==> config.mk <==
export PLATFORM = asap7
export DESIGN_NAME = fp_mant_normalizer
export DESIGN_NICKNAME = d
export VERILOG_FILES = /design/src/rtl/fp_norm_pkg.sv /design/src/rtl/norm_shift_step.sv /design/src/rtl/fp_mant_normalizer.sv
export SDC_FILE = /design/constraint.sdc
export NUM_CORES = 1
export LEC_CHECK = 0
export BUFFER_PORTS_ARGS = -buffer_cell BUFx2_ASAP7_75t_R
export CELL_PAD_IN_SITES_DETAIL_PLACEMENT = 1
export CELL_PAD_IN_SITES_GLOBAL_PLACEMENT = 1
export CORE_ASPECT_RATIO = 1.75
export CORE_MARGIN = 3
export CORE_UTILIZATION = 30
export CORNER = BC
export DETAILED_ROUTE_END_ITERATION = 6
export MAX_ROUTING_LAYER = M5
export PLACE_DENSITY = 0.73
export SYNTH_ARGS = -nofsm -noshare
export SYNTH_HDL_FRONTEND = slang
export SYNTH_SLANG_ARGS = --single-unit
==> constraint.sdc <==
# times in ps, capacitances in fF
create_clock -name clk -period 385 [get_ports clk]
set_input_delay 19.25 -clock clk [delete_from_list [all_inputs] [get_ports clk]]
set_output_delay 19.25 -clock clk [all_outputs]
set_load 2 [all_outputs]
==> src/rtl/fp_norm_pkg.sv <==
// fp_norm_pkg: shared FSM state and double-precision widths for the mantissa normalizer
package fp_norm_pkg;
   typedef enum logic [1:0] {IDLE, SHIFT, DONE} norm_state_e;
   localparam int DP_EXP_W  = 11;
   localparam int DP_MANT_W = 64;
   localparam int DP_CNT_W  = 7;
endpackage

==> src/rtl/norm_shift_step.sv <==
// norm_shift_step: one normalization step decode (shift by 2, 1 or stop)
module norm_shift_step
   import fp_norm_pkg::*;
#(
   parameter int MANT_W = DP_MANT_W,
   parameter int EXP_W  = DP_EXP_W
) (
   input  logic [MANT_W-1:0] mant_i,
   input  logic [EXP_W-1:0]  exp_i,
   output logic [MANT_W-1:0] mant_o,
   output logic [EXP_W-1:0]  exp_o,
   output logic [1:0]        step_o,
   output logic              stop_o,
   output logic              zero_o,
   output logic              denorm_o
);
   logic msb, two, one;
   always_comb begin
      zero_o   = mant_i == '0;
      msb      = mant_i[MANT_W-1];
      two      = !zero_o && mant_i[MANT_W-1:MANT_W-2] == 2'b00 && exp_i > EXP_W'(2);
      one      = !zero_o && !msb && !two && exp_i > EXP_W'(1);
      stop_o   = !(two || one);
      denorm_o = !zero_o && !msb && stop_o;
      step_o   = two ? 2'd2 : one ? 2'd1 : 2'd0;
      mant_o   = two ? mant_i << 2 : one ? mant_i << 1 : mant_i;
      exp_o    = exp_i - EXP_W'(step_o);
   end
endmodule

==> src/rtl/fp_mant_normalizer.sv <==
// fp_mant_normalizer: iterative post-normalization of a mantissa/exponent pair
// with valid/ready handshake, one operand in flight.
module fp_mant_normalizer
   import fp_norm_pkg::*;
#(
   parameter int MANT_W = DP_MANT_W,
   parameter int EXP_W  = DP_EXP_W,
   parameter int CNT_W  = DP_CNT_W
) (
   input  logic              clk,
   input  logic              rst,
   input  logic              in_valid,
   output logic              in_ready,
   input  logic              in_sign,
   input  logic [EXP_W-1:0]  in_exp,
   input  logic [MANT_W-1:0] in_mant,
   output logic              out_valid,
   input  logic              out_ready,
   output logic              out_sign,
   output logic [EXP_W-1:0]  out_exp,
   output logic [MANT_W-1:0] out_mant,
   output logic [CNT_W-1:0]  out_shift,
   output logic              out_denorm,
   output logic              out_zero
);
   norm_state_e       state_q;
   logic              sign_q, zero_q, denorm_q;
   logic [EXP_W-1:0]  exp_q, exp_d;
   logic [MANT_W-1:0] mant_q, mant_d;
   logic [CNT_W-1:0]  cnt_q;
   logic [1:0]        step_d;
   logic              stop_d, zero_d, denorm_d;

   norm_shift_step #(.MANT_W(MANT_W), .EXP_W(EXP_W)) u_step (
      .mant_i(mant_q), .exp_i(exp_q), .mant_o(mant_d), .exp_o(exp_d),
      .step_o(step_d), .stop_o(stop_d), .zero_o(zero_d), .denorm_o(denorm_d)
   );

   always_ff @(posedge clk or posedge rst) begin
      if (rst) begin
         state_q  <= IDLE;
         sign_q   <= 1'b0;
         exp_q    <= '0;
         mant_q   <= '0;
         cnt_q    <= '0;
         zero_q   <= 1'b0;
         denorm_q <= 1'b0;
      end else begin
         case (state_q)
            IDLE: if (in_valid) begin
               state_q  <= SHIFT;
               sign_q   <= in_sign;
               exp_q    <= in_exp;
               mant_q   <= in_mant;
               cnt_q    <= '0;
               zero_q   <= 1'b0;
               denorm_q <= 1'b0;
            end
            SHIFT: if (stop_d) begin
               state_q  <= DONE;
               zero_q   <= zero_d;
               denorm_q <= denorm_d;
            end else begin
               mant_q <= mant_d;
               exp_q  <= exp_d;
               cnt_q  <= cnt_q + CNT_W'(step_d);
            end
            DONE: if (out_ready) state_q <= IDLE;
            default: state_q <= IDLE;
         endcase
      end
   end

   assign in_ready   = state_q == IDLE;
   assign out_valid  = state_q == DONE;
   assign out_sign   = sign_q;
   assign out_exp    = (zero_q || denorm_q) ? '0 : exp_q;
   assign out_mant   = mant_q;
   assign out_shift  = cnt_q;
   assign out_denorm = denorm_q;
   assign out_zero   = zero_q;
endmodule

# Word-level counts from Yosys, hierarchy flattened
# Index checks and enable logic that the tools add are counted.
# Widths: inputs -> output; s select.
[op_classes] n_reduce_logical=21 n_addsub=2 n_eq_ne=7 order_cmp=2 mux=23
[op_table] operator="$mux 64" count=4
[op_table] operator="$pmux 64 s2" count=1
[op_table] operator="$logic_not 64->1" count=1
[op_table] operator="$mux 11" count=3
[op_table] operator="$pmux 11 s2" count=1
[op_table] operator="$mux 7" count=2
[op_table] operator="$pmux 7 s2" count=1
[op_table] operator="$gt 11x1->1 const B" count=1
[op_table] operator="$gt 11x2->1 const B" count=1
[op_table] operator="$sub 11x2->11" count=1
[op_table] operator="$reduce_and 3->1" count=3
[op_table] operator="$mux 2" count=4
[op_table] operator="$add 7x2->7" count=1
[op_table] operator="$logic_and 1x1->1" count=6
[op_table] operator="$pmux 2 s3" count=1
[op_table] operator="$logic_not 1->1" count=4
[op_table] operator="$logic_not 2->1" count=2
[op_table] operator="$mux 1" count=4
[op_table] operator="$ne 2x1->1 const B" count=2
[op_table] operator="$ne 2x2->1 const B" count=2
[op_table] operator="$pmux 1 s2" count=2
[op_table] operator="$reduce_and 4->1" count=1
[op_table] operator="$ne 3x1->1 const B" count=1
[op_table] operator="$eq 2x1->1 const B" count=1
[op_table] operator="4 further kinds" count=5
[word_totals] out_inout_bits=87 register_bits=87 elab_cells=62 in_bits=80

# Depth between registers and ports, before layout
[logic_depth] ltp_word=12 depth_mapped=16 ltp_nobuf=14

# By module
# A second synthesis with hierarchy kept.
[hier_totals] cells_unflattened=806 hier_area_um2=103.445
[by_module_without_submodules] mod="fp_mant_normalizer" seq_area_each_um2=32.980 area_per_inst_um2=78.980 cells_each=591 instances=1
[by_module_without_submodules] mod="norm_shift_step" seq_area_each_um2=0.000 area_per_inst_um2=24.465 cells_each=215 instances=1

# Worst setup path before layout
# OpenSTA, ideal clock, no wires.
[synth_timing] path_kind="register -> register" from="reg mant_q[63] (netlist: out_mant[63])" to="reg exp_q[5]" synth_period_minus_slack_ps=394.4 path_buffers=2 setup_ps=15.5 path_stages_with_launch=17 setup_slack_ps=-9.4 t_arrival_ps=378.8 required_time_ps=369.5 path_cell_list="DFFASRHQNx1 -> BUFx3 -> AND4x1 -> AND5x1 -> AND4x1 -> AOI211x1 -> NAND2x2 -> BUFx3 -> INVx1 -> FAx1 -> INVx1 -> AND3x1 -> AND2x2 -> INVx1 -> OR3x1 -> OAI21x1 -> AOI22x1"
[synth_between] elab_chain_cells=12 word_cells_on_any_way=18 classes_between="1 x add/sub; 1 x eq/ne; 4 x mux; 12 x reduce/logical"
[synth_rtl] item="from (decl)" line_no="fp_mant_normalizer.sv:29" text="logic [MANT_W-1:0] mant_q, mant_d;"
[synth_rtl] item="from (signal assigned)" line_no="fp_mant_normalizer.sv:54" text="mant_q <= in_mant;"
[synth_rtl] item="from (signal assigned)" line_no="fp_mant_normalizer.sv:64" text="mant_q <= mant_d;"
[synth_rtl] item="$logic_not 64->1" line_no="norm_shift_step.sv:19" text="zero_o = mant_i == '0;"
[synth_rtl] item="$logic_not 1->1" line_no="norm_shift_step.sv:21, norm_shift_step.sv:22"
[synth_rtl] item="$logic_and 1x1->1 (2 in a row)" line_no="norm_shift_step.sv:21" text="two = !zero_o && mant_i[MANT_W-1:MANT_W-2] == 2'b00 && exp_i > EXP_W'(2);"
[synth_rtl] item="$logic_not 1->1" line_no="norm_shift_step.sv:22" text="one = !zero_o && !msb && !two && exp_i > EXP_W'(1);"
[synth_rtl] item="$logic_and 1x1->1 (2 in a row)" line_no="norm_shift_step.sv:22"
[synth_rtl] item="$mux 1" line_no="norm_shift_step.sv:25" text="step_o = two ? 2'd2 : one ? 2'd1 : 2'd0;"
[synth_rtl] item="$mux 2" line_no="norm_shift_step.sv:25"
[synth_rtl] item="$sub 11x2->11" line_no="norm_shift_step.sv:27" text="exp_o = exp_i - EXP_W'(step_o);"
[synth_rtl] item="$mux 11" line_no="fp_mant_normalizer.sv:59" text="SHIFT: if (stop_d) begin"
[synth_rtl] item="$pmux 11 s2" line_no="fp_mant_normalizer.sv:49" text="case (state_q)"
[synth_rtl] item="to (signal assigned)" line_no="fp_mant_normalizer.sv:53" text="exp_q <= in_exp;"
[synth_rtl] item="to (signal assigned)" line_no="fp_mant_normalizer.sv:65" text="exp_q <= exp_d;"
[synth_rtl] item="to (decl)" line_no="fp_mant_normalizer.sv:28" text="logic [EXP_W-1:0] exp_q, exp_d;"
# Several ways; a longest one is shown, not always the timed one. The select of a mux whose other input is x is not followed.
# A chain may end at the register's enable or synchronous reset.

# Worst setup path in the final report
[layout_timing] from="reg mant_q[41] (netlist: out_mant[41])" to="reg exp_q[5]"
[layout_between] elab_chain_cells=12 word_cells_on_any_way=16 classes_between="1 x add/sub; 1 x eq/ne; 4 x mux; 10 x reduce/logical"
[layout_rtl] item="$logic_not 64->1 (*)" line_no="norm_shift_step.sv:19"
[layout_rtl] item="$logic_not 1->1 (*)" line_no="norm_shift_step.sv:21, norm_shift_step.sv:22"
[layout_rtl] item="$logic_and 1x1->1 (2 in a row)" line_no="norm_shift_step.sv:21"
[layout_rtl] item="$logic_not 1->1" line_no="norm_shift_step.sv:22"
[layout_rtl] item="$logic_and 1x1->1 (2 in a row)" line_no="norm_shift_step.sv:22"
[layout_rtl] item="$mux 1" line_no="norm_shift_step.sv:25"
[layout_rtl] item="$mux 2" line_no="norm_shift_step.sv:25"
[layout_rtl] item="$sub 11x2->11" line_no="norm_shift_step.sv:27"
[layout_rtl] item="$mux 11" line_no="fp_mant_normalizer.sv:59"
[layout_rtl] item="$pmux 11 s2" line_no="fp_mant_normalizer.sv:49"
# Every way passes the cells marked *; elsewhere a longest branch is shown, timed or not. The select of a mux whose other input is x is not followed.

==> flow_metrics.env <==
export IMPL_path_max_fanout=5
export IMPL_crit_path_top_delay_cell="DFFASRHQNx1"
export IMPL_power_static_leakage_nw=50.5
export IMPL_num_vias=8019
export IMPL_area_growth_pct=29.6
export IMPL_grt_pass1_wl_um=4650
export IMPL_syn_avg_cell_area_um2=0.139
export IMPL_p_per_area_nw_per_um2=24900
export IMPL_die_w_um=19.0
export IMPL_hold_violations=0
export IMPL_reg2reg_from="out_mant[41]"
export IMPL_drive_gt1_share_pct=32.9
export IMPL_gr_total_overflow=0
export IMPL_rsz0062_at_grt="false"
export IMPL_firstDrtPassIters=5
export IMPL_crit_family="simple AND/OR/NAND/NOR gates"
export IMPL_clkSinkCount=87
export IMPL_htreeDepth=3
export IMPL_seq_area_frac_synth_pct=37.2
export IMPL_seqCellArea_um2=33.0
export IMPL_grt_pass1_vias=7516
export IMPL_cp_data_arrival_time_ps=375
export IMPL_core_area_um2=290
export IMPL_port_buffers=166
export IMPL_ff2ff_path_depth=14
export IMPL_fillers=1872
export IMPL_gp_congestion=0.580
export IMPL_syn_cell_area_um2=88.6
export IMPL_clk_path_buf_depth=2
export IMPL_cts_root_buf="BUFx8"
export IMPL_pre_cts_slack_ps=37.6
export IMPL_drc_errors=0
export IMPL_row_count=83
export IMPL_vias_per_cell=7.26
export IMPL_critPathCaptureType="register"
export IMPL_synth_flop_cell="DFFASRHQNx1"
export IMPL_setup_worst_path_class="reg2reg"
export IMPL_hp_start="in_exp[3]"
export IMPL_drv_slew=0
export IMPL_ios=167
export IMPL_grt_start_max_net_pins=122
export IMPL_ant_nets=0
export IMPL_status="finished clean"
export IMPL_clk_pin_slew_worst_paths_ps=15
export IMPL_multi_input_area_um2=46.9
export IMPL_worstSetupStartpointType="register"
export IMPL_min_period_ps=348
export IMPL_ys_ff_latch=87
export IMPL_hp_class="in2reg"
export IMPL_cp_cell_sequence="AND4x1, AND4x1, AND4x1, AOI211x1, NAND2x2, INVx1, FAx1, INVx1, AND3x1, AND2x2, INVx1, OR3x1, OAI21x1, AOI22x1"
export IMPL_final_setup_tns_ps=0
export IMPL_dp_hpwl_um=2320
export IMPL_cpPeakStageDelay_ps=54
export IMPL_relSlewSlack_pct=8.14
export IMPL_ys_async_sr_fraction_pct=100
export IMPL_post_route_util_pct=39.5
export IMPL_grt_usage_pct=8.78
export IMPL_finalCritPeriodShare_pct=90.4
export IMPL_clk_latency_ps=45
export IMPL_holdPathStages=4
export IMPL_ys_types=29
export IMPL_routedWlPerCell_um=2.85
export IMPL_worst_r2r_setup_slack_ps=37
export IMPL_setup_slack_ps=37.0
export IMPL_die_height_um=28.7
export IMPL_synth_cells=638
export IMPL_max_freq_mhz=2870
export IMPL_critPathBufInv=3
export IMPL_critPathRequiredTime_ps=412
export IMPL_tightest_slew_ps=294
export IMPL_start_util_pct=30.5
export IMPL_timing_rr_end="exp_q[5]"
export IMPL_cts_buffers=9
export IMPL_dieArea_um2=546
export IMPL_setup_viol=0
export IMPL_wl_um=3150
export IMPL_ir_drop_uv=8340
export IMPL_antenna_cells=0
export IMPL_hold_end="exp_q[3]"
export IMPL_cap_viol_max_count=0
export IMPL_drtIter0Drc=266
export IMPL_cts_tree="done"
export IMPL_post_cts_resized=0
export IMPL_yosys_warnings=1
export IMPL_fin_worst_skew_ps=4.33
export IMPL_layout_nets=1015
[worst min-delay path: stages]
cell and delay (ps):
BUFx2 10, BUFx2 13, OAI21x1 9, AOI22x1 6
[cell usage in the layout, fill, tap and decap left out, types with 4 or more instances in the layout]
master and n:
AND2x2 6, OR2x2 4, OA21x2 9, AO221x1 63, TIEHIx1 87, INVx1 88, NAND2x1 14, AND5x1 10
OA211x2 4, AOI211x1 11, AND4x1 76, OR3x1 9, BUFx6f 4, BUFx2 244, BUFx8 9, OAI21x1 9
NOR2x1 16, AOI22x1 57, AND3x1 26, AOI21x1 55, BUFx3 16, AO21x1 11, DFFASRHQNx1 87, AO32x1 4
[layout make-up]
class,count,share of cell area (%)
well taps,166,4.22
clock buffers,9,1.37
flip-flops and latches,87,28.7
repair buffers,264,17.2
tie cells,87,3.31
multi-input cells,395,40.8
inverters,89,3.40
clock inverters,7,0.940
[logic make-up after synthesis]
kind of cell / share of synthesized area, %
other: 0.0494
buffers and inverters: 9.88
adder cells (fa/ha/maj): 0.461
AND/OR/NAND/NOR: 17.9
AO/OA/AOI/OAI: 34.3
flip-flops: 37.2
XOR/XNOR: 0.181
[flip-flops by register name, indices dropped and copies added (netlist names)]
name and count:
exp_q 11, out_denorm 1, out_mant 64, out_shift 7, out_sign 1, out_zero 1
state_q 2
[per-layer routing]
| layer | vias to the layer above | global-route usage (%) | wire (µm) |
|---|---|---|---|
| M4 | 83 | 2.77 | 341 |
| M2 | 4528 | 14.2 | 1150 |
| M6 | 0 | - | 0 |
| M1 | 2918 | - | - |
| M3 | 490 | 13.7 | 1530 |
| M7 | - | - | 0 |
| M5 | 0 | 2.14 | 131 |
[how the worst max path moves through the flow]
stage,from,end,slack (ps),depth (start not counted)
floorplan,out_mant[63],exp_q[5],0.6,16
global placement,out_mant[41],exp_q[5],42,14
detailed placement,out_mant[42],exp_q[5],38,14
CTS,out_mant[41],exp_q[5],33,14
global route,out_mant[41],exp_q[5],19,14
finish,out_mant[41],exp_q[5],37,14
[stage by stage]
step	hold slack [ps]	area [µm²]	total power, W	instances
after detailed placement	34.3	106	0.00257	1010
after CTS	0.189	115	0.00285	1103
after global placement	34.4	106	0.00256	1010
after global routing	0.836	115	0.00297	1104
final	2.59	115	0.00286	1104
after floorplan	22.2	92.4	0.00215	724
[cells in the mapped netlist (all sizes together), types with 10 or more instances]
| cell type | n | area share (%) |
|---|---|---|
| AND4 | 76 | 8.8 |
| NOR2 | 16 | 1.6 |
| AO221 | 63 | 10 |
| AOI21 | 55 | 7.2 |
| AO21 | 11 | 1.1 |
| AOI22 | 57 | 9.4 |
| NAND2 | 16 | 1.6 |
| BUF | 66 | 5.5 |
| AOI211 | 11 | 2.2 |
| AND3 | 26 | 2.6 |
| INV | 89 | 4.4 |
| DFFASRHQN | 87 | 37 |
| AND5 | 10 | 1.3 |
[report_power, final]
part	internal, W	total (W)	switching (W)
combinational	0.000738	0.00174	0.00101
clock	0.000119	0.000264	0.000145
sequential	0.000591	0.000848	0.000257
total	0.00145	0.00286	0.00141
[repair_timing]
action | 4_1_cts | 5_1_grt
hold buffers | 77 | 1
hold endpoints to repair | 70 | 12
setup buffers | 0 | 0
Power figures use the tool's default switching activity.
